Note: the PDK is modified. The flow below ran on IHP SG13G2 with a modified .lib file, in which the cells' delays, pin capacitances and power were randomly rescaled. The results are therefore not those of the original IHP SG13G2. The other PDK files (.lef, .gds, wire RC) are unchanged.

===== src/rtl/rx_dmac.sv =====
// RX DMA master: drains AXI-Stream beats into fixed-length AXI4 INCR write bursts on a DDR ring.
// Optional macro RX_DMAC_WRAP_EN wraps the write address back to the ring base at the ring end.
module rx_dmac #(
  parameter int unsigned DATA_W = 128,
  parameter int unsigned ADDR_W = 48,
  parameter int unsigned OVF_W  = 8
) (
  input  logic                clk,
  input  logic                rst_n,
  input  logic                write_enable,
  output logic                write_busy,
  input  logic [ADDR_W-1:0]   write_base_address,
  input  logic [31:0]         write_burst_count,
  input  logic [8:0]          write_burst_len,
  input  logic [31:0]         write_ddr_size,
  input  logic [16:0]         write_access_size_bytes,
  input  logic                write_access_tick,
  output logic                write_burst_tick,
  output logic [31:0]         write_total_burst_count,
  output logic [31:0]         write_current_burst_address,
  output logic                write_overflow_ins,
  output logic [OVF_W-1:0]    write_overflow_count,
  input  logic [DATA_W-1:0]   s_axis_rx_tdata,
  input  logic                s_axis_rx_tvalid,
  output logic                s_axis_rx_tready,
  input  logic                rx_fifo_has_burst,
  input  logic                rx_fifo_full,
  output logic [ADDR_W-1:0]   m_axi_awaddr,
  output logic [7:0]          m_axi_awlen,
  output logic                m_axi_awvalid,
  input  logic                m_axi_awready,
  output logic [DATA_W-1:0]   m_axi_wdata,
  output logic [DATA_W/8-1:0] m_axi_wstrb,
  output logic                m_axi_wlast,
  output logic                m_axi_wvalid,
  input  logic                m_axi_wready,
  input  logic [1:0]          m_axi_bresp,
  input  logic                m_axi_bvalid,
  output logic                m_axi_bready
);

  localparam int unsigned AW1 = ADDR_W + 1;

  typedef enum logic [2:0] {
    S_IDLE, S_CHECK, S_AW, S_W, S_B, S_VERIFY
  } state_e;

  state_e             state_q, state_d;
  logic [8:0]         idx_q, idx_d;
  logic [31:0]        occ_q, occ_d;
  logic               acc_tick_q;
  logic [ADDR_W-1:0]  awaddr_q, awaddr_d;
  logic               awvalid_q, awvalid_d;
  logic [31:0]        cur_addr_q, cur_addr_d;
  logic [31:0]        run_cnt_q, run_cnt_d;
  logic [31:0]        total_q, total_d;
  logic               berr_q, berr_d;
  logic               tick_q, tick_d;
  logic               ovf_ins_q, ovf_ins_d;
  logic [OVF_W-1:0]   ovf_cnt_q, ovf_cnt_d;

  logic [12:0]        burst_bytes;
  logic               has_space;
  logic               acc_rise;
  logic               w_fire;
  logic               wlast_c;
  logic [ADDR_W-1:0]  next_addr;
  logic [32:0]        occ_sum;
  logic               unused_bresp0;

  assign burst_bytes   = {write_burst_len, 4'b0000};
  assign has_space     = (33'(occ_q) + 33'(burst_bytes)) <= 33'(write_ddr_size);
  assign acc_rise      = write_access_tick & ~acc_tick_q;
  assign wlast_c       = (idx_q == (write_burst_len - 9'd1));
  assign w_fire        = (state_q == S_W) && s_axis_rx_tvalid && m_axi_wready;
  assign unused_bresp0 = m_axi_bresp[0];

  // Address of the burst after the one just accepted on AW
`ifdef RX_DMAC_WRAP_EN
  logic [ADDR_W:0] addr_inc, ring_end;
  always_comb begin
    addr_inc  = AW1'(awaddr_q) + AW1'(burst_bytes);
    ring_end  = AW1'(write_base_address) + AW1'(write_ddr_size);
    next_addr = (addr_inc >= ring_end) ? write_base_address : ADDR_W'(addr_inc);
  end
`else
  always_comb begin
    next_addr = awaddr_q + ADDR_W'(burst_bytes);
  end
`endif

  always_ff @(posedge clk) begin
    if (!rst_n) state_q <= S_IDLE;
    else        state_q <= state_d;
  end

  always_comb begin
    state_d = state_q;
    unique case (state_q)
      S_IDLE:   if (write_enable) state_d = S_CHECK;
      S_CHECK:  if (rx_fifo_has_burst && has_space) state_d = S_AW;
      S_AW:     if (m_axi_awready) state_d = S_W;
      S_W:      if (w_fire && wlast_c) state_d = S_B;
      S_B:      if (m_axi_bvalid) state_d = S_VERIFY;
      S_VERIFY: state_d = ((run_cnt_q < write_burst_count) && !berr_q && write_enable)
                          ? S_CHECK : S_IDLE;
      default:  state_d = S_IDLE;
    endcase
  end

  // Datapath and registered outputs
  always_comb begin
    idx_d      = idx_q;
    awaddr_d   = awaddr_q;
    awvalid_d  = awvalid_q;
    cur_addr_d = cur_addr_q;
    run_cnt_d  = run_cnt_q;
    total_d    = total_q;
    berr_d     = berr_q;
    tick_d     = 1'b0;
    ovf_ins_d  = 1'b0;
    ovf_cnt_d  = ovf_cnt_q;

    // Ring occupation: completed bursts fill it, host accesses drain it (floored at 0)
    occ_sum = 33'(occ_q) + (tick_q ? 33'(burst_bytes) : 33'd0);
    if (acc_rise) begin
      occ_sum = (occ_sum >= 33'(write_access_size_bytes))
                ? occ_sum - 33'(write_access_size_bytes) : 33'd0;
    end
    occ_d = 32'(occ_sum);

    unique case (state_q)
      S_IDLE: begin
        awaddr_d   = write_base_address;
        cur_addr_d = write_base_address[31:0];
        run_cnt_d  = 32'd0;
        if (!write_enable) begin
          total_d   = 32'd0;
          ovf_cnt_d = '0;
        end
      end
      S_CHECK: begin
        if (rx_fifo_has_burst && has_space) begin
          awvalid_d  = 1'b1;
          cur_addr_d = awaddr_q[31:0];
        end
        if (rx_fifo_full && (total_q != 32'd0)) begin
          ovf_ins_d = 1'b1;
          if (ovf_cnt_q != {OVF_W{1'b1}}) ovf_cnt_d = ovf_cnt_q + OVF_W'(1);
        end
      end
      S_AW: begin
        if (m_axi_awready) begin
          awvalid_d = 1'b0;
          awaddr_d  = next_addr;
          idx_d     = 9'd0;
        end
      end
      S_W: begin
        if (w_fire) idx_d = idx_q + 9'd1;
      end
      S_B: begin
        if (m_axi_bvalid) begin
          berr_d = m_axi_bresp[1];
          if (!m_axi_bresp[1]) begin
            tick_d    = 1'b1;
            run_cnt_d = run_cnt_q + 32'd1;
            total_d   = total_q + 32'd1;
          end
        end
      end
      default: ;
    endcase
  end

  always_ff @(posedge clk) begin
    if (!rst_n) begin
      idx_q      <= 9'd0;
      occ_q      <= 32'd0;
      acc_tick_q <= 1'b0;
      awaddr_q   <= write_base_address;
      awvalid_q  <= 1'b0;
      cur_addr_q <= 32'd0;
      run_cnt_q  <= 32'd0;
      total_q    <= 32'd0;
      berr_q     <= 1'b0;
      tick_q     <= 1'b0;
      ovf_ins_q  <= 1'b0;
      ovf_cnt_q  <= '0;
    end else begin
      idx_q      <= idx_d;
      occ_q      <= occ_d;
      acc_tick_q <= write_access_tick;
      awaddr_q   <= awaddr_d;
      awvalid_q  <= awvalid_d;
      cur_addr_q <= cur_addr_d;
      run_cnt_q  <= run_cnt_d;
      total_q    <= total_d;
      berr_q     <= berr_d;
      tick_q     <= tick_d;
      ovf_ins_q  <= ovf_ins_d;
      ovf_cnt_q  <= ovf_cnt_d;
    end
  end

  assign write_busy                  = (state_q != S_IDLE);
  assign write_burst_tick            = tick_q;
  assign write_total_burst_count     = total_q;
  assign write_current_burst_address = cur_addr_q;
  assign write_overflow_ins          = ovf_ins_q;
  assign write_overflow_count        = ovf_cnt_q;

  // W channel is a straight pass-through of the stream while a burst is open
  assign m_axi_awaddr     = awaddr_q;
  assign m_axi_awlen      = 8'(write_burst_len - 9'd1);
  assign m_axi_awvalid    = awvalid_q;
  assign m_axi_wdata      = s_axis_rx_tdata;
  assign m_axi_wstrb      = {(DATA_W/8){1'b1}};
  assign m_axi_wvalid     = (state_q == S_W) && s_axis_rx_tvalid;
  assign s_axis_rx_tready = (state_q == S_W) && m_axi_wready;
  assign m_axi_wlast      = (state_q == S_W) && wlast_c;
  assign m_axi_bready     = (state_q == S_B);

endmodule


===== config.mk =====
export PLATFORM = ihp-sg13g2
export DESIGN_NAME = rx_dmac
export DESIGN_NICKNAME = d
export VERILOG_FILES = /design/src/rtl/rx_dmac.sv
export SDC_FILE = /design/constraint.sdc
export NUM_CORES = 1
export LEC_CHECK = 0
export BUFFER_PORTS_ARGS = -buffer_cell sg13g2_buf_2
export CAP_MARGIN = 15
export CORE_MARGIN = 25
export CORE_UTILIZATION = 40
export DETAILED_ROUTE_END_ITERATION = 12
export GPL_TIMING_DRIVEN = 0
export LIB_FILES = /design/modified/sg13g2_stdcell_typ_1p20V_25C.lib
export REMOVE_ABC_BUFFERS = 1
export SYNTH_ARGS = -nofsm -noshare
export SYNTH_HDL_FRONTEND = slang
export SYNTH_SLANG_ARGS = --single-unit

===== constraint.sdc =====
create_clock -name clk -period 1.95 [get_ports clk]
set_input_delay 0.0975 -clock clk [delete_from_list [all_inputs] [get_ports clk]]
set_output_delay 0.0975 -clock clk [all_outputs]
set_load 0.005 [all_outputs]

===== ihp-sg13g2_excerpts/config.mk =====
# Excerpt of ihp-sg13g2/config.mk
# A value set with ?= is a default, which the design's own settings replace.
export DONT_USE_CELLS += \
sg13g2_lgcp_1 \
sg13g2_sighold \
sg13g2_slgcp_1 \
sg13g2_dfrbp_2
export IO_PLACER_V ?= Metal2
export IO_PLACER_H ?= Metal3
export MIN_ROUTING_LAYER    ?= Metal2
export MAX_ROUTING_LAYER    ?= Metal5

===== ihp-sg13g2_excerpts/tech.lef =====
# Excerpt of ihp-sg13g2/lef/sg13g2_tech.lef
LAYER Metal2
  TYPE ROUTING ;
  DIRECTION VERTICAL ;
  PITCH 0.48 ;
  WIDTH 0.20 ;
END Metal2
LAYER Metal3
  TYPE ROUTING ;
  DIRECTION HORIZONTAL ;
  PITCH 0.42 ;
  WIDTH 0.20 ;
END Metal3
LAYER Metal4
  TYPE ROUTING ;
  DIRECTION VERTICAL ;
  PITCH 0.48 ;
  WIDTH 0.20 ;
END Metal4
LAYER Metal5
  TYPE ROUTING ;
  DIRECTION HORIZONTAL ;
  PITCH 0.42 ;
  WIDTH 0.20 ;
END Metal5
# Excerpt of ihp-sg13g2/lef/sg13g2_stdcell.lef
SITE CoreSite
  CLASS CORE ;
  SIZE 0.48 BY 3.78 ;
END CoreSite

===== ihp-sg13g2_excerpts/setRC.tcl =====
# Excerpt of ihp-sg13g2/setRC.tcl
# Resistance in kohm and capacitance in pF, per um of wire. Final timing uses extracted values instead.
set_layer_rc -layer Metal2 -resistance 2.53519E-03 -capacitance 1.69121E-04
set_layer_rc -layer Metal3 -resistance 1.54329E-03 -capacitance 1.82832E-04
set_layer_rc -layer Metal4 -resistance 6.31424E-04 -capacitance 1.66454E-04
set_layer_rc -layer Metal5 -resistance 6.84051E-04 -capacitance 8.57431E-05
set_wire_rc -signal -resistance 2.07259E-03 -capacitance 1.73072E-04
set_wire_rc -clock -resistance 2.48603E-03 -capacitance 1.44812E-04

===== ihp-sg13g2_excerpts/modified/cells.lib =====
/* modified .lib: these are not the original PDK's values */
/* An excerpt, not the whole library; the values are the modified ones that the flow read. It holds,
   for a selection of cell families, the type with the most total area after synthesis of run 1.
   Some cells of the worst setup path after layout of run 1 are included. Delay tables are given for
   some arcs of that path, cut to the rows and columns near its slews and loads. Where several
   tables fit an arc's edges, the slowest sets its delay; tables that set no delay on this path are
   left out. Further tables are examples, with their first few index points only. Other cells,
   attributes and tables are omitted. */
/* /design/modified/sg13g2_stdcell_typ_1p20V_25C.lib (modified) */
library (sg13g2_stdcell_typ_1p20V_25C) {
  delay_model : table_lookup;
  capacitive_load_unit (1,pf);
  leakage_power_unit : "1pW";
  time_unit : "1ns";
  voltage_unit : "1V";
  input_threshold_pct_fall : 50;
  input_threshold_pct_rise : 50;
  nom_voltage : 1.2;
  output_threshold_pct_fall : 50;
  output_threshold_pct_rise : 50;
  slew_lower_threshold_pct_fall : 20;
  slew_lower_threshold_pct_rise : 20;
  slew_upper_threshold_pct_fall : 80;
  slew_upper_threshold_pct_rise : 80;
  power_lut_template (POWER_7x7ds1) {
    variable_1 : input_transition_time;
    variable_2 : total_output_net_capacitance;
  }
  lu_table_template (TIMING_DELAY_7x7ds1) {
    variable_1 : input_net_transition;
    variable_2 : total_output_net_capacitance;
  }
  power_lut_template (passive_POWER_7x1ds1) {
    variable_1 : input_transition_time;
  }
  cell (sg13g2_a21oi_1) {
    area : 9.072;
    cell_leakage_power : 91.5816;
    pin (Y) {
      direction : "output";
      function : "!((A1*A2)+B1)";
      max_capacitance : 0.3;
    }
    pin (A1) {
      direction : "input";
      capacitance : 0.00283308;
    }
    pin (A2) {
      direction : "input";
      capacitance : 0.00286652;
    }
    pin (B1) {
      direction : "input";
      capacitance : 0.00270559;
    }
  }
  cell (sg13g2_a21oi_2) {
    area : 14.5152;
    pin (Y) {
      direction : "output";
      function : "!((A1*A2)+B1)";
      max_capacitance : 0.6;
      timing () {
        related_pin : "A2";
        timing_sense : negative_unate;
        timing_type : combinational;
        cell_fall (TIMING_DELAY_7x7ds1) {
          index_1 ("0.0186, 0.0966");
          index_2 ("0.001, 0.0468");
          values ( \
            "0.0366526, 0.124132", \
            "0.0618305, 0.157781" \
          );
        }
      }
    }
    pin (A1) {
      direction : "input";
      capacitance : 0.00546426;
    }
    pin (A2) {
      direction : "input";
      capacitance : 0.00571546;
    }
    pin (B1) {
      direction : "input";
      capacitance : 0.0053017;
    }
  }
  cell (sg13g2_a221oi_1) {
    area : 14.5152;
    pin (Y) {
      direction : "output";
      function : "!((A1*A2)+(B1*B2)+C1)";
      max_capacitance : 0.3;
      timing () {
        related_pin : "C1";
        timing_sense : negative_unate;
        timing_type : combinational;
        when : "(!A1 * !A2 * B1 * !B2)";
        cell_rise (TIMING_DELAY_7x7ds1) {
          index_1 ("0.0186, 0.0966");
          index_2 ("0.001, 0.0234");
          values ( \
            "0.0547519, 0.205097", \
            "0.0803101, 0.234162" \
          );
        }
      }
    }
    pin (A1) {
      direction : "input";
      capacitance : 0.00278856;
    }
    pin (A2) {
      direction : "input";
      capacitance : 0.00282232;
    }
    pin (B1) {
      direction : "input";
      capacitance : 0.00274906;
    }
    pin (B2) {
      direction : "input";
      capacitance : 0.00283935;
    }
    pin (C1) {
      direction : "input";
      capacitance : 0.00268455;
    }
  }
  cell (sg13g2_a22oi_1) {
    area : 10.8486;
    pin (Y) {
      direction : "output";
      function : "!((A1*A2)+(B1*B2))";
      max_capacitance : 0.3;
      timing () {
        related_pin : "A2";
        timing_sense : negative_unate;
        timing_type : combinational;
        when : "(A1 * B1)";
        cell_fall (TIMING_DELAY_7x7ds1) {
          index_1 ("0.0186, 0.0966, 0.174");
          index_2 ("0.001, 0.0234");
          values ( \
            "0.0435441, 0.129017", \
            "0.070714, 0.162616", \
            "0.0891983, 0.19201" \
          );
        }
      }
    }
    pin (A1) {
      direction : "input";
      capacitance : 0.00291739;
    }
    pin (A2) {
      direction : "input";
      capacitance : 0.00290995;
    }
    pin (B1) {
      direction : "input";
      capacitance : 0.0028556;
    }
    pin (B2) {
      direction : "input";
      capacitance : 0.00283447;
    }
  }
  cell (sg13g2_and2_1) {
    area : 9.072;
    cell_leakage_power : 108.712;
    pin (X) {
      direction : "output";
      function : "(A*B)";
      max_capacitance : 0.3;
      timing () {
        related_pin : "A";
        timing_sense : positive_unate;
        timing_type : combinational;
        cell_rise (TIMING_DELAY_7x7ds1) {
          index_1 ("0.0186, 0.0966");
          index_2 ("0.001, 0.0234");
          values ( \
            "0.0331487, 0.067541", \
            "0.0492436, 0.0841225" \
          );
        }
      }
    }
    pin (A) {
      direction : "input";
      capacitance : 0.00274596;
    }
    pin (B) {
      direction : "input";
      capacitance : 0.00273901;
    }
  }
  cell (sg13g2_buf_1) {
    area : 7.2576;
    cell_leakage_power : 115.833;
    pin (X) {
      direction : "output";
      function : "A";
      max_capacitance : 0.3;
      timing () {
        related_pin : "A";
        timing_sense : positive_unate;
        timing_type : combinational;
        cell_fall (TIMING_DELAY_7x7ds1) {
          index_1 ("0.0186, 0.0966");
          index_2 ("0.001, 0.0234");
          values ( \
            "0.0279301, 0.0571822", \
            "0.0453051, 0.0753321" \
          );
        }
      }
      internal_power () {
        related_pin : "A";
        rise_power (POWER_7x7ds1) {
          index_1 ("0.0186, 0.0966");
          index_2 ("0.001, 0.0234");
          values ( \
            "0.00874306, 0.00937036", \
            "0.00832787, 0.00884204" \
          );
        }
      }
    }
    pin (A) {
      direction : "input";
      capacitance : 0.00230866;
    }
  }
  cell (sg13g2_buf_4) {
    area : 14.5152;
    pin (X) {
      direction : "output";
      function : "A";
      max_capacitance : 1.2;
      timing () {
        related_pin : "A";
        timing_sense : positive_unate;
        timing_type : combinational;
        cell_rise (TIMING_DELAY_7x7ds1) {
          index_1 ("0.0186, 0.0966");
          index_2 ("0.001, 0.0936");
          values ( \
            "0.0375572, 0.0776302", \
            "0.0596579, 0.100358" \
          );
        }
      }
    }
    pin (A) {
      direction : "input";
      capacitance : 0.00377619;
    }
  }
  cell (sg13g2_dfrbpq_1) {
    area : 48.9888;
    cell_leakage_power : 326.73;
    pin (Q) {
      direction : "output";
      function : "IQ";
      max_capacitance : 0.3;
      timing () {
        related_pin : "CLK";
        timing_sense : non_unate;
        timing_type : rising_edge;
        cell_rise (TIMING_DELAY_7x7ds1) {
          index_1 ("0.0186, 0.0966");
          index_2 ("0.001, 0.0234, 0.039");
          values ( \
            "0.109418, 0.155089, 0.18541", \
            "0.135718, 0.181791, 0.212194" \
          );
        }
      }
    }
    pin (CLK) {
      direction : "input";
      capacitance : 0.00310204;
      internal_power () {
        rise_power (passive_POWER_7x1ds1) {
          index_1 ("0.0186, 0.0966");
          values ( \
            "0.0176749, 0.0170568" \
          );
        }
      }
    }
    pin (D) {
      direction : "input";
      capacitance : 0.00158997;
    }
    pin (RESET_B) {
      direction : "input";
      capacitance : 0.00569706;
    }
    ff (IQ,IQN) {
      clear : "RESET_B'";
      clocked_on : "CLK";
      next_state : "D";
    }
  }
  cell (sg13g2_inv_1) {
    area : 5.4432;
    cell_leakage_power : 71.1936;
    pin (Y) {
      direction : "output";
      function : "!(A)";
      max_capacitance : 0.3;
      timing () {
        related_pin : "A";
        timing_sense : negative_unate;
        timing_type : combinational;
        cell_rise (TIMING_DELAY_7x7ds1) {
          index_1 ("0.0186, 0.0966, 0.174");
          index_2 ("0.001, 0.0234");
          values ( \
            "0.0125445, 0.0517871", \
            "0.0242984, 0.0777012", \
            "0.0301702, 0.0982283" \
          );
        }
      }
    }
    pin (A) {
      direction : "input";
      capacitance : 0.0028101;
    }
  }
  cell (sg13g2_mux2_1) {
    area : 18.144;
    cell_leakage_power : 172.437;
    pin (X) {
      direction : "output";
      function : "(!S*A0)+(S*A1)";
      max_capacitance : 0.3;
      timing () {
        related_pin : "A0";
        timing_sense : positive_unate;
        timing_type : combinational;
        cell_rise (TIMING_DELAY_7x7ds1) {
          index_1 ("0.0186, 0.0966, 0.174");
          index_2 ("0.001, 0.0234, 0.039");
          values ( \
            "0.0521009, 0.0986729, 0.127947", \
            "0.0755211, 0.122313, 0.15165", \
            "0.0914583, 0.138839, 0.16827" \
          );
        }
      }
    }
    pin (A0) {
      direction : "input";
      capacitance : 0.00258591;
    }
    pin (A1) {
      direction : "input";
      capacitance : 0.00268269;
    }
    pin (S) {
      direction : "input";
      capacitance : 0.00469679;
    }
  }
  cell (sg13g2_nand2_1) {
    area : 7.2576;
    cell_leakage_power : 81.2456;
    pin (Y) {
      direction : "output";
      function : "!(A*B)";
      max_capacitance : 0.3;
    }
    pin (A) {
      direction : "input";
      capacitance : 0.00268391;
    }
    pin (B) {
      direction : "input";
      capacitance : 0.00276965;
    }
  }
  cell (sg13g2_nand3_1) {
    area : 9.072;
    pin (Y) {
      direction : "output";
      function : "!(A*B*C)";
      max_capacitance : 0.3;
      timing () {
        related_pin : "B";
        timing_sense : negative_unate;
        timing_type : combinational;
        cell_fall (TIMING_DELAY_7x7ds1) {
          index_1 ("0.0186, 0.0966");
          index_2 ("0.001, 0.0234");
          values ( \
            "0.0293231, 0.103754", \
            "0.0436155, 0.122686" \
          );
        }
      }
    }
    pin (A) {
      direction : "input";
      capacitance : 0.00267819;
    }
    pin (B) {
      direction : "input";
      capacitance : 0.00279883;
    }
    pin (C) {
      direction : "input";
      capacitance : 0.00277063;
    }
  }
  cell (sg13g2_nor2_1) {
    area : 7.2576;
    cell_leakage_power : 88.7281;
    pin (Y) {
      direction : "output";
      function : "!(A+B)";
      max_capacitance : 0.3;
      timing () {
        related_pin : "A";
        timing_sense : negative_unate;
        timing_type : combinational;
        cell_rise (TIMING_DELAY_7x7ds1) {
          index_1 ("0.0186, 0.0966, 0.174");
          index_2 ("0.001, 0.0234, 0.039");
          values ( \
            "0.0318804, 0.131417, 0.199649", \
            "0.0498641, 0.15507, 0.223532", \
            "0.0596357, 0.175709, 0.245044" \
          );
        }
      }
      internal_power () {
        related_pin : "B";
        rise_power (POWER_7x7ds1) {
          index_1 ("0.0186, 0.0966, 0.174");
          index_2 ("0.001, 0.0234");
          values ( \
            "0.00197527, 0.00234472", \
            "0.0019015, 0.00212074", \
            "0.00203776, 0.00210118" \
          );
        }
      }
    }
    pin (A) {
      direction : "input";
      capacitance : 0.00325353;
    }
    pin (B) {
      direction : "input";
      capacitance : 0.00312339;
    }
  }
  cell (sg13g2_o21ai_1) {
    area : 9.072;
    cell_leakage_power : 148.169;
    pin (Y) {
      direction : "output";
      function : "!((A1+A2)*B1)";
      max_capacitance : 0.3;
      timing () {
        related_pin : "A2";
        timing_sense : negative_unate;
        timing_type : combinational;
        cell_rise (TIMING_DELAY_7x7ds1) {
          index_1 ("0.0186, 0.0966, 0.174");
          index_2 ("0.001, 0.0234");
          values ( \
            "0.039769, 0.147128", \
            "0.0597702, 0.171355", \
            "0.0738086, 0.195021" \
          );
        }
      }
    }
    pin (A1) {
      direction : "input";
      capacitance : 0.00377614;
    }
    pin (A2) {
      direction : "input";
      capacitance : 0.00374147;
    }
    pin (B1) {
      direction : "input";
      capacitance : 0.00359479;
    }
  }
  cell (sg13g2_or3_1) {
    area : 12.7008;
    cell_leakage_power : 124.361;
    pin (X) {
      direction : "output";
      function : "(A+B+C)";
      max_capacitance : 0.3;
      timing () {
        related_pin : "A";
        timing_sense : positive_unate;
        timing_type : combinational;
        cell_rise (TIMING_DELAY_7x7ds1) {
          index_1 ("0.0186, 0.0966, 0.174");
          index_2 ("0.001, 0.0234, 0.039");
          values ( \
            "0.0484173, 0.0991478, 0.13193", \
            "0.0790815, 0.130108, 0.16286", \
            "0.0999292, 0.151774, 0.184499" \
          );
        }
      }
    }
    pin (A) {
      direction : "input";
      capacitance : 0.00303525;
    }
    pin (B) {
      direction : "input";
      capacitance : 0.00295733;
    }
    pin (C) {
      direction : "input";
      capacitance : 0.0028116;
    }
  }
  cell (sg13g2_tiehi) {
    area : 7.2576;
    cell_leakage_power : 48.1949;
    pin (L_HI) {
      direction : "output";
      function : "1";
    }
  }
  cell (sg13g2_xnor2_1) {
    area : 14.5152;
    cell_leakage_power : 116.86;
    pin (Y) {
      direction : "output";
      function : "!(A^B)";
      max_capacitance : 0.3;
      timing () {
        related_pin : "A";
        timing_sense : non_unate;
        timing_type : combinational;
        cell_rise (TIMING_DELAY_7x7ds1) {
          index_1 ("0.0186, 0.0966");
          index_2 ("0.001, 0.0234, 0.039");
          values ( \
            "0.0380773, 0.13049, 0.193443", \
            "0.0573565, 0.153008, 0.216215" \
          );
        }
      }
    }
    pin (A) {
      direction : "input";
      capacitance : 0.00781429;
    }
    pin (B) {
      direction : "input";
      capacitance : 0.00707275;
    }
  }
}

# results with the modified .lib
## Word level (Yosys, flattened, before mapping)

Index checks and enable logic that the tools add are counted.
Widths: inputs -> output; s select.

- Input bits: 278
- Logic and storage cells: 108
- Flip-flop bits (word level): 201

- Bitwise operators: 2
- Mux-type cells: 34
- Eq/ne operators: 19
- Reduce and logical (&&, ||, !) cells: 28
- Magnitude comparators: 3
- Add/subtract/negate cells: 9

Operator list:

| kind | count |
|---|---|
| $mux 32 | 8 |
| $pmux 32 s2 | 3 |
| $mux 48 | 2 |
| $pmux 48 s2 | 1 |
| $add 32x13->33 | 2 |
| $add 32x1->32 const B | 2 |
| $add 48x13->48 | 1 |
| $ge 33x17->1 | 1 |
| $le 33x32->1 | 1 |
| $lt 32x32->1 | 1 |
| $reduce_bool 32->1 | 1 |
| $sub 32x17->32 | 1 |
| $mux 8 | 3 |
| $ne 2x2->1 const B | 10 |
| $mux 9 | 2 |
| $pmux 3 s6 | 1 |
| $pmux 9 s2 | 1 |
| $pmux 8 s2 | 1 |
| $mux 3 | 5 |
| $mux 13 | 1 |
| $reduce_and 3->1 | 4 |
| $add 9x1->9 const B | 1 |
| $eq 9x9->1 | 1 |
| $logic_and 1x1->1 | 9 |
| 19 further kinds | 32 |

## Logic depth before layout (Yosys ltp)

Gate-level depths: netlist of run 1.

- Depth after elaboration: 6
- Depth in mapped cells: 24
- Gate-level depth less buffers: 14

## Least setup slack after synthesis of run 1

No wires, ideal clock.

- Kind: flip-flop to flip-flop
- Start: reg occ_q[5]
- End: reg cur_addr_q[24], in the netlist write_current_burst_address[24]
- Library setup time: 86 ps
- Data arrival time: 1588 ps
- Clock period less this slack: 1674 ps
- Setup slack: 276 ps
- Path buffers: 7
- Cell stages (with the launch flop): 22
- Cells stage by stage: dfrbpq_1 > buf_16 > a22oi_1 > buf_4 > o21ai_1 > buf_4 > a221oi_1 > buf_2 > o21ai_1 > buf_8 > mux2_1 > a221oi_1 > nand3_1 > nor4_2 > a221oi_1 > a221oi_1 > a22oi_1 > o21ai_1 > a21o_2 > buf_8 > buf_16 > a22oi_1

- Longest elaborated chain between the ends: 5

RTL lines:

| element | line | source |
|---|---|---|
| start, declared | 50 | `logic [31:0] occ_q, occ_d;` |
| start signal, assigned | 179 | `occ_q <= 32'd0;` |
| start signal, assigned | 192 | `occ_q <= occ_d;` |
| $add 32x13->33 | 72 | `assign has_space = (33'(occ_q) + 33'(burst_bytes)) <= 33'(write_ddr_size);` |
| $le 33x32->1 | 72 |  |
| $logic_and 1x1->1 | 143 | `if (rx_fifo_has_burst && has_space) begin` |
| $ne 2x2->1 (no source line) | n/a |  |
| $reduce_and 2->1 (no source line) | n/a |  |
| end signal, assigned | 196 | `cur_addr_q <= cur_addr_d;` |
| end, declared | 54 | `logic [31:0] cur_addr_q, cur_addr_d;` |

Every way passes these cells.
A chain may end at the register's enable or synchronous reset.

## Worst setup path after layout of run 1

- Start: in write_burst_len[1]
- End: reg cur_addr_q[13], in the netlist write_current_burst_address[13]

- Longest elaborated chain between the ends: 5

RTL lines:

| element | line | source |
|---|---|---|
| start, declared | 14 | `input logic [8:0] write_burst_len,` |
| $add 32x13->33 | 72 |  |
| $le 33x32->1 | 72 |  |
| $logic_and 1x1->1 | 143 |  |
| $ne 2x2->1 (no source line) | n/a |  |
| $reduce_and 2->1 (no source line) | n/a |  |

Every way passes these cells.

## The excerpt's cells in the synthesized netlist of run 1

Cells by type:

| library cell | count | area of all instances (µm²) |
|---|---|---|
| dfrbpq_1 | 201 | 9846.7 |
| buf_1 | 402 | 2917.6 |
| nor2_1 | 258 | 1872.5 |
| o21ai_1 | 196 | 1778.1 |
| xnor2_1 | 95 | 1378.9 |
| a21oi_1 | 147 | 1333.6 |
| nand2_1 | 157 | 1139.4 |
| nand3_1 | 115 | 1043.3 |
| a22oi_1 | 91 | 987.2 |
| inv_1 | 144 | 783.8 |
| and2_1 | 63 | 571.5 |
| a221oi_1 | 37 | 537.1 |
| or3_1 | 39 | 495.3 |
| mux2_1 | 26 | 471.7 |
| buf_4 | 20 | 290.3 |
| a21oi_2 | 1 | 14.5 |
| tiehi | 1 | 7.3 |
| other types (19) | 584 | 6653.4 |
| all cells | 2577 | 32122.3 |

## Worst setup path after layout of run 1, arc by arc

Extracted parasitics: loads include the wires, and delays are computed at the effective capacitance, not at the whole load.

- Kind: input port to flip-flop
- Input arrival: 0.0975 ns

Arcs:

| library cell | pins | transitions | input wire delay (ns) | input transition (ns) | fanout | output load (pF) | cell delay (ns) | output arrival (ns) |
|---|---|---|---|---|---|---|---|---|
| buf_2 | A -> X | rise -> rise | 0.0001 | 0.0002 | 2 | 0.0344 | 0.0515 | 0.1491 |
| buf_4 | A -> X | rise -> rise | 0.0007 | 0.0417 | 8 | 0.0875 | 0.0785 | 0.2283 |
| buf_8 | A -> X | rise -> rise | 0.0002 | 0.0549 | 8 | 0.0607 | 0.0511 | 0.2797 |
| a22oi_1 | A2 -> Y | rise -> fall | 0.0005 | 0.0228 | 1 | 0.0045 | 0.0584 | 0.3386 |
| buf_2 | A -> X | fall -> fall | 0.0000 | 0.0509 | 2 | 0.0223 | 0.0555 | 0.3941 |
| o21ai_1 | A2 -> Y | fall -> rise | 0.0004 | 0.0247 | 2 | 0.0102 | 0.0855 | 0.4800 |
| buf_1 | A -> X | rise -> rise | 0.0002 | 0.0893 | 1 | 0.0063 | 0.0507 | 0.5308 |
| buf_1 | A -> X | rise -> rise | 0.0001 | 0.0196 | 1 | 0.0089 | 0.0388 | 0.5697 |
| buf_1 | A -> X | rise -> rise | 0.0002 | 0.0237 | 1 | 0.0039 | 0.0320 | 0.6019 |
| buf_1 | A -> X | rise -> rise | 0.0000 | 0.0137 | 1 | 0.0035 | 0.0290 | 0.6310 |
| buf_1 | A -> X | rise -> rise | 0.0000 | 0.0126 | 1 | 0.0088 | 0.0370 | 0.6680 |
| a21oi_2 | A2 -> Y | rise -> fall | 0.0001 | 0.0233 | 3 | 0.0197 | 0.0740 | 0.7421 |
| (+8 left out) | n/a | n/a | n/a | n/a | n/a | n/a | n/a | n/a |
| buf_2 | A -> X | rise -> rise | 0.0000 | 0.0757 | 2 | 0.0164 | 0.0567 | 1.3693 |
| a221oi_1 | B2 -> Y | rise -> fall | 0.0003 | 0.0239 | 1 | 0.0040 | 0.0582 | 1.4278 |
| a221oi_1 | C1 -> Y | fall -> rise | 0.0000 | 0.0685 | 1 | 0.0046 | 0.0960 | 1.5238 |
| a22oi_1 | A2 -> Y | rise -> fall | 0.0000 | 0.1126 | 1 | 0.0043 | 0.0885 | 1.6123 |
| o21ai_1 | B1 -> Y | fall -> rise | 0.0000 | 0.0540 | 1 | 0.0093 | 0.0468 | 1.6592 |
| buf_8 | A -> X | rise -> rise | 0.0000 | 0.0858 | 2 | 0.0342 | 0.0534 | 1.7127 |
| buf_8 | A -> X | rise -> rise | 0.0015 | 0.0172 | 3 | 0.0123 | 0.0316 | 1.7458 |
| nand3_1 | B -> Y | rise -> fall | 0.0001 | 0.0104 | 1 | 0.0085 | 0.0524 | 1.7983 |
| buf_4 | A -> X | fall -> fall | 0.0001 | 0.0666 | 2 | 0.0261 | 0.0543 | 1.8527 |
| buf_1 | A -> X | fall -> fall | 0.0003 | 0.0185 | 2 | 0.0184 | 0.0504 | 1.9034 |
| buf_8 | A -> X | fall -> fall | 0.0003 | 0.0345 | 8 | 0.0552 | 0.0472 | 1.9509 |
| a22oi_1 | A1 -> Y | fall -> rise | 0.0011 | 0.0189 | 1 | 0.0046 | 0.0678 | 2.0198 |

- Data arrival time: 2.0198 ns
- Required time: 1.9922 ns
- Setup slack: -0.0277 ns

# results with the modified .lib
==> results.txt, run 1 <==
Status: finished with violations
Failing checks: negative setup slack
Initial antenna violation count: 0
R2r startpoint: occ_q[4]
Core Footprint: 79100 um2
FMAX: 506 MHz
Critical Path RT: 1990 ps
Worst hold path type: primary input to register
Gr ovfl total: 0
Slew Limit Fails: 0
Clock tree sinks: 201
Die width: 333 um
Commonest non-fill, non-tap cell in the layout: buf_2
N_diodes: 0
Routed WL: 108 mm
Peak supply drop: 0.0252 V
Critical path class: primary input to register
P_leak: 2360 nW
Die height: 333 um
Slew @ Worst Pin: 315 ps
Vias: 18600
Port buffer count: 284
Final hold slack: 48.9 ps
Tap cells: 0
Hold path cells: 2
Crit-path most repeated cell: buf_1
Register Area: 9850 um2
Drt pass-1 iters: 5
Placed inst area: 33700 um2
Max Cap Viol: 0
Worst Hold Path EP: acc_tick_q
Fin crit period: 1980 ps
Layout Skew: 10.6 ps
CP Capture Type: register
Share of layout cells above drive strength 1: 0.142
H-tree depth: 2
Final Net Count: 3212
Layout filler cell count: 4963
Synth Flop Type: dfrbpq_1
Later-pin clock latency in the skew report: 140 ps
Remaining DRCs: 0
Starting Density: 0.406
Tot Pwr: 22.1 mW
CP arrival: 2020 ps
Most frequent cells in the layout: 316 x buf_2, 252 x nor2_1, 227 x buf_1
Vias per inst: 6.34
Worst-path clk slew: 10 ps
CP max FO: 8
Pin count of the biggest net entering global routing: 9
Vias in the first global route: 18100
Clock Path Buffers: 3
Cell Area, Synth: 32100 um2
Warnings, synthesis: 1
Synth-to-Final Area Change: 13.9%
R2r worst-path depth: 29
Worst reg2reg path endpoint: write_current_burst_address[13]
WL/cell: 36.8 um
Pins over their fanout limit: 0
Sequential area share after synthesis: 0.307
Setup ws final: -27.7 ps
Setup violations, final: 20
Setup TNS: -310 ps
Row count: 74
Crit-path max cell delay: 150 ps
Syn_area_per_cell: 12.5 um2
Unrepaired setup endpoints after global routing: yes
Setup slack, reg-to-reg: -10 ps
TritonCTS clock tree: built
Detail Placement HPWL: 87.6 mm
First-pass GRT wire length: 150 mm
Placer congestion estimate: 0.599
Area of the multi-input gates: 17700 um2
Drt initial violations: 1446
CTS buffer count: 31
All-Layer GR Usage: 0.122
Hold path startpoint: write_access_tick
Die area: 111000 um2
Final Hold Viols: 0
Io pins: 558
Flops & latches, synth: 201
Power per cell area: 605 nW/um2
Routed Antenna Nets: 0
Crit start category: primary input
Post-route cell area: 36600 um2
Final Cycle Share: 1.01
Root Buffer: buf_16
Slew HR: 0.874
Post-synth cell types: 36
Synth Instances: 2577
Crit-path slowest cell: a221oi_1
-- state kept, by name, summed over array words and instances (netlist names) --
name	count
write_current_burst_address	32
write_burst_tick	1
m_axi_awvalid	1
berr_q	1
acc_tick_q	1
m_axi_awaddr	48
idx_q	9
write_overflow_ins	1
write_overflow_count	8
state_q	3
occ_q	32
run_cnt_q	32
write_total_burst_count	32
-- cell families (layout without fill, tap and decap cells) --
| group | Yosys count | after routing | share of synthesized area |
|---|---|---|---|
| DFF | 201 | 201 | 0.307 |
| buffers and inverters | 607 | 750 | 0.145 |
| and+or+nand+nor | 1068 | 1068 | 0.301 |
| xor gates and xnor gates | 150 | 150 | 0.0678 |
| muxes | 26 | 26 | 0.0147 |
| other | 1 | 217 | 0.000226 |
| AOI/OAI and AO/OA | 524 | 524 | 0.165 |
-- worst max-delay path: cells and delay by family --
kind / cells / cell delay [ps]
buffers and inverters: 18 / 870
AO/OA/AOI/OAI: 9 / 740
AND/OR/NAND/NOR: 5 / 310
-- per-layer routing --
metal | GRT usage | vias up | wire length (um)
Metal2 | 0.234 | 8585 | 43700
Metal3 | 0.208 | 713 | 51200
Metal1 | - | 9177 | -
Metal4 | 0.00760 | 149 | 4790
Metal5 | 0.0352 | - | 8400
-- per-stage QoR --
| step | util | setup slack (ps) | std cells |
|---|---|---|---|
| 2_1_floorplan | - | -923 | 2330 |
| 3_3_place_gp | 0.410 | -2170 | 2614 |
| 3_5_place_dp | 0.426 | -1190 | 2788 |
| 4_1_cts | 0.455 | 2.48 | 2894 |
| 5_1_grt | 0.463 | -116 | 2936 |
| 6_report | 0.463 | -27.7 | 2936 |
-- area by class of cell --
class	count	area share
repair buffers	571	0.139
flip-flops and latches	201	0.269
tie cells	217	0.0430
clock buffers	34	0.0421
clock inverters	1	0.000149
inverters	144	0.0214
multi-input cells	1768	0.485
-- power breakdown --
part | switching [mW] | internal (mW)
combinational | 3.13 | 3.31
clock | 1.48 | 3.90
sequential | 0.336 | 9.99
-- Yosys cell counts (53+ instances only) --
cell type,n,area share
buf_1,402,0.091
nor2_1,258,0.058
dfrbpq_1,201,0.31
o21ai_1,196,0.055
nand2_1,157,0.035
a21oi_1,147,0.042
inv_1,144,0.024
nand3_1,115,0.032
nor3_1,100,0.028
xnor2_1,95,0.043
a22oi_1,91,0.031
nand4_1,67,0.023
nand2b_1,65,0.018
and2_1,63,0.018
xor2_1,55,0.025
nor2b_1,53,0.015
-- timing repair --
action                                  CTS  global route
endpoints found under the setup margin   67            67
resized for setup                        49            44
pin swaps                                39            54
hold buffers                              0             0
gates cloned                              0             0
setup buffers                            73            44
-- how the worst max path moves through the flow --
stage                  startpoint  cells after the start                               to  slack [ps]
3_3_place_gp   write_burst_len[1]                     15  write_current_burst_address[22]       -2170
2_1_floorplan            occ_q[5]                     14  write_current_burst_address[22]        -920
4_1_cts                  occ_q[4]                     26  write_current_burst_address[14]           2
6_report       write_burst_len[1]                     32  write_current_burst_address[13]         -30
3_5_place_dp   write_burst_len[1]                     24  write_current_burst_address[29]       -1190
5_1_grt                  occ_q[5]                     26  write_current_burst_address[30]        -120
Note: power is estimated with default switching activity, not from simulation.
==> inputs of run 2 (changes only) <==
- CORE_UTILIZATION: 40 -> 38
# results with the modified .lib
==> results.txt, run 2 (synthesis gave the netlist of run 1 again) <==
Die area: 116000 um2 (+4.5%)
Core Footprint: 83300 um2 (+5.3%)
Tap cells: 0 (unchanged)
Vias per inst: 6.36 (+0.23%)
Placer congestion estimate: 0.588 (-1.9%)
First-pass GRT wire length: 149 mm (-0.74%)
Setup violations, final: 0 (-100%)
Slew Limit Fails: 0 (unchanged)
Initial antenna violation count: 0 (unchanged)
Slew HR: 0.881 (+0.00631)
FMAX: 533 MHz (+5.4%)
Routed Antenna Nets: 0 (unchanged)
Finished Layout Cells: 2921 (-0.51%)
Share of layout cells above drive strength 1: 0.142 (-0.000296)
All-Layer GR Usage: 0.115 (-0.00673)
Die height: 341 um (+2.2%)
Register Area: 9860 um2 (about the same)
Drt initial violations: 1264 (-13%)
Io pins: 558 (unchanged)
Final Hold Viols: 0 (unchanged)
Root Buffer: buf_16
Worst-path clk slew: 10 ps (about the same)
CP Capture Type: register
Worst hold path type: primary input to register
Peak supply drop: 0.0261 V (+3.8%)
Vias: 18600 (-0.28%)
Fin crit period: 1880 ps (-102 ps)
N_diodes: 0 (unchanged)
Final Cycle Share: 0.962 (-0.0523)
Pins over their fanout limit: 0 (unchanged)
Critical Path RT: 1990 ps (about the same)
Commonest non-fill, non-tap cell in the layout: buf_2
CTS buffer count: 31 (unchanged)
Worst Setup SP: occ_q[5]
Pin count of the biggest net entering global routing: 9 (unchanged)
Area of the multi-input gates: 17700 um2 (about the same)
Clock Path Buffers: 3 (unchanged)
Crit-path most repeated cell: buf_2
Final Net Count: 3197 (-0.47%)
Remaining DRCs: 0 (unchanged)
Row count: 76 (+2.7%)
Later-pin clock latency in the skew report: 130 ps (about the same)
TritonCTS clock tree: built
Max Cap Viol: 0 (unchanged)
R2r startpoint: occ_q[5]
Clock tree sinks: 201 (unchanged)
CP max FO: 5 (-3)
H-tree depth: 2 (unchanged)
Unrepaired setup endpoints after global routing: yes
Placed cell count: 2788 (unchanged)
Most frequent cells in the layout: 321 x buf_2, 254 x nor2_1, 217 x tiehi
Layout Skew: 6.50 ps (-4.08 ps)
Synth-to-Final Area Change: 13.6%
Placed inst area: 33700 um2 (unchanged)
Max reg flops: 48 (unchanged)
Gr ovfl total: 0 (unchanged)
Detail Placement HPWL: 87.5 mm (-0.14%)
CP arrival: 1920 ps (-100 ps)
Hold path startpoint: write_access_tick
Layout filler cell count: 5292 (+6.6%)
WL/cell: 36.6 um (-0.52%)
Crit-path max cell delay: 160 ps (about the same)
Crit start category: register
Crit-path slowest cell: a221oi_1
P_leak: 2590 nW (+9.4%)
Power per cell area: 599 nW/um2 (-1.0%)
Die width: 341 um (+2.2%)
Final hold slack: 54.2 ps (+5.39 ps)
Drt pass-1 iters: 7 (+2)
Routed WL: 107 mm (-1.0%)
Status: finished, final reports clean
Starting Density: 0.386 (-0.0205)
Port buffer count: 284 (unchanged)
Critical path class: register to register
Slew @ Worst Pin: 299 ps (-15.8 ps)
Post-route cell area: 36500 um2 (-0.27%)
Critical Path, Cell by Cell: a22oi_1, buf_2, o21ai_1, buf_2, a221oi_1, buf_2, buf_2, xor2_1, a221oi_1, and4_1, nand4_1, nor4_2, buf_2, a221oi_1, a221oi_1, a22oi_1, o21ai_1, buf_8, a21o_2, buf_8, buf_2, a22oi_1
Vias in the first global route: 18100 (-0.15%)
run 2: changes by cell type in the layout (fill, tap and decap cells not counted), sizes merged:
cell	change
buf	-15
run 2: final timing paths:
kind,end,slack [ps],cells after the start
max,write_current_burst_address[31],70,22
min,acc_tick_q,50,2
max reg2reg,write_current_burst_address[31],70,22
min reg2reg,write_current_burst_address[22],200,2
run 2: per-layer routing:
layer / vias up / track usage / routed length, um
Metal5: - / 0.0308 / 7620
Metal4: 129 / 0.00432 / 3870
Metal3: 758 / 0.199 / 51300
Metal2: 8541 / 0.224 / 44200
Metal1: 9144 / - / -
run 2: power breakdown:
group          switching [mW]  internal, mW
combinational            3.07          3.11
sequential              0.330          9.99
clock                    1.46          3.90
run 2: metrics by stage:
step | total power [mW] | utilization | worst slack (ps) | setup TNS [ps]
after floorplan | 13.9 | - | -923 | -34860
final | 21.9 | 0.438 | 74.3 | 0
after CTS | 21.4 | 0.428 | 3.92 | 0
after global placement | 15.3 | 0.389 | -2240 | -121010
after detailed placement | 15.8 | 0.404 | -975 | -48780
after global routing | 22.6 | 0.438 | -58.5 | -1140
run 2: critical path, delay by kind of cell (launching register included):
family / cells / cell delay [ps]
buffers and inverters: 8 / 420
xor gates and xnor gates: 1 / 60
DFF: 1 / 130
AOI/OAI and AO/OA: 10 / 860
and+or+nand+nor: 3 / 290
run 2: area by class of cell:
cell class                      instances  share of cell area
Clock buffer                           34              0.0423
Clock inverter                          1            0.000149
Inverter                              144              0.0215
Multi-Input combinational cell       1768               0.486
Sequential cell                       201               0.270
Tie cell                              217              0.0431
Timing Repair Buffer                  556               0.137
run 2: what timing repair did:
action                                 in CTS  in global routing
hold buffers                                0                  0
endpoints found under the hold margin       0                  0
setup buffers                              49                 52
pin swaps                                  32                 54
setup endpoints to repair                  67                 69
resized for setup                          27                 68
==> inputs of run 3 (changes only) <==
- REMOVE_ABC_BUFFERS: 1 -> unset
# results with the modified .lib
==> results.txt, run 3 (synthesis gave the netlist of run 1 again) <==
All-Layer GR Usage: 0.107 (-0.00808)
Unrepaired setup endpoints after global routing: yes
Placed inst area: 38000 um2 (+13%)
Max reg flops: 48 (unchanged)
Port buffer count: 382 (+35%)
Later-pin clock latency in the skew report: 130 ps (about the same)
Clock tree sinks: 201 (unchanged)
Final Cycle Share: 1.07 (+0.104)
NetSw: 5.02 mW (+3.5%)
Placer congestion estimate: 0.616 (+4.8%)
Clock Path Buffers: 3 (unchanged)
Slew Limit Fails: 0 (unchanged)
Power per cell area: 563 nW/um2 (-6.0%)
Final Hold Viols: 0 (unchanged)
Final Net Count: 3664 (+15%)
Pin count of the biggest net entering global routing: 9 (unchanged)
Core Footprint: 83300 um2 (unchanged)
P_leak: 2410 nW (-6.7%)
Gr ovfl total: 0 (unchanged)
Layout Skew: 6.94 ps (+0.437 ps)
First-pass GRT wire length: 143 mm (-4.3%)
TritonCTS clock tree: built
CP Capture Type: register
Worst-path clk slew: 10 ps (about the same)
R2r startpoint: occ_q[5]
CP max FO: 8 (+3)
Starting Density: 0.386 (unchanged)
Synth-to-Final Area Change: 26.2%
Share of layout cells above drive strength 1: 0.162 (+0.0197)
CTS buffer count: 31 (unchanged)
N_diodes: 0 (unchanged)
Tap cells: 0 (unchanged)
Sequential share of power: 0.444 (-0.028)
Clock network power share: 0.234 (-0.011)
Comb pwr share: 0.322 (+0.039)
Most frequent cells in the layout: 539 x buf_1, 433 x buf_2, 254 x nor2_1
Root Buffer: buf_16
Routed WL: 99.3 mm (-7.2%)
Commonest non-fill, non-tap cell in the layout: buf_1
Drt pass-1 iters: 5 (-2)
Die height: 341 um (unchanged)
Hold path startpoint: write_access_tick
Tot Pwr: 22.8 mW (+4.4%)
Critical Path RT: 1990 ps (about the same)
Routed Antenna Nets: 0 (unchanged)
Io pins: 558 (unchanged)
Max Cap Viol: 0 (unchanged)
Row count: 76 (unchanged)
Vias in the first global route: 19200 (+5.8%)
Slew @ Worst Pin: 285 ps (-14.8 ps)
Vias: 19300 (+3.9%)
Fin crit period: 2080 ps (+203 ps)
Peak supply drop: 0.0155 V (-41%)
Status: finished with violations
Internal: 17.8 mW (+4.7%)
Critical path class: register to register
Slew HR: 0.886 (+0.00589)
Final hold slack: 56.6 ps (+2.38 ps)
WL/cell: 29.3 um (-20%)
Remaining DRCs: 0 (unchanged)
CP arrival: 2120 ps (+200 ps)
Hold path cells: 2 (unchanged)
Vias per inst: 5.70 (-10%)
Post-route cell area: 40500 um2 (+11%)
Worst Setup SP: occ_q[5]
Crit start category: register
Setup ws final: -129 ps (-203 ps)
Die area: 116000 um2 (unchanged)
Failing checks: negative setup slack
Hold-fix buffer count after cts: 0 (unchanged)
Detail Placement HPWL: 83.3 mm (-4.8%)
Drt initial violations: 1202 (-4.9%)
Dpl ws: -804 ps (+171 ps)
R2r worst-path depth: 27 (+23%)
Setup violations, final: 34 (+34)
Pins over their fanout limit: 0 (unchanged)
Sw Share: 0.220 (-0.00203)
FMAX: 481 MHz (-9.8%)
Die width: 341 um (unchanged)
H-tree depth: 2 (unchanged)
Initial antenna violation count: 0 (unchanged)
Worst hold path type: primary input to register
[run 3: cell count changes in the layout (fill, tap and decap cells not counted), moves of 3 or more]
cell / previous run / this run
buf_8: 9 / 18
dfrbpq_2: 5 / 2
dfrbpq_1: 196 / 199
buf_1: 214 / 539
buf_4: 7 / 22
buf_2: 321 / 433
buf_16: 39 / 45
[run 3: stage by stage]
| step | setup TNS [ps] | utilization | std cells |
|---|---|---|---|
| global route | -8450 | 0.487 | 3388 |
| detailed placement | -28880 | 0.456 | 3284 |
| floorplan | 0 | - | 2793 |
| global placement | -12930 | 0.446 | 3175 |
| finish | -3730 | 0.487 | 3388 |
| CTS | -6490 | 0.481 | 3348 |
[run 3: power by group through the flow]
| stage | Combinational (mW) | Sequential (mW) | Clock, mW |
|---|---|---|---|
| 3_3_place_gp | 6.32 | 10.2 | 0 |
| 5_1_grt | 7.91 | 10.2 | 5.55 |
| 4_1_cts | 6.93 | 10.1 | 5.39 |
| 6_report | 7.34 | 10.1 | 5.34 |
| 2_1_floorplan | 4.71 | 10.1 | 0 |
| 3_5_place_dp | 6.61 | 10.2 | 0 |
[run 3: final timing paths]
path / end / slack [ps]
worst max-delay path: write_current_burst_address[4] / -130
worst min-delay path: acc_tick_q / 60
worst max register to register: write_current_burst_address[4] / -130
worst min register to register: m_axi_awvalid / 200
[run 3: repair_timing]
item                       in CTS  in global routing
gates resized for setup        47                 36
pin swaps                      48                 45
setup endpoints to repair      63                 65
setup buffers                  32                 43
[run 3: worst max-delay path, cell delays in order, from the launching register on]
cell and delay [ps]:
dfrbpq_2 130, a22oi_1 70, buf_4 60, buf_4 50
nor2_2 30, a221oi_1 120, buf_2 60, o21ai_1 80
buf_8 60, buf_16 40, buf_16 30, buf_16 30
and3_2 40, a221oi_1 260, nand4_1 150, nor4_2 80
buf_2 60, a221oi_1 60, a221oi_1 100, a22oi_1 90
o21ai_1 50, buf_8 60, buf_8 30, nand3_1 40
buf_4 60, buf_8 40, buf_16 40, a22oi_1 60
[run 3: cell type report]
type / instances / area, um2
fillers: 5222 / 42800
multi-input cells: 1768 / 17700
flip-flops and latches: 201 / 9850
repair buffers: 565 / 5290
plain buffers: 458 / 3790
tie cells: 217 / 1570
clock buffers: 34 / 1540
inverters: 144 / 786
clock inverters: 1 / 5.44
[run 3: per-layer routing]
layer   wire length, um  track usage
Metal2            50600        0.255
Metal4             3840      0.00360
Metal3            44900        0.177
Metal5                0            0
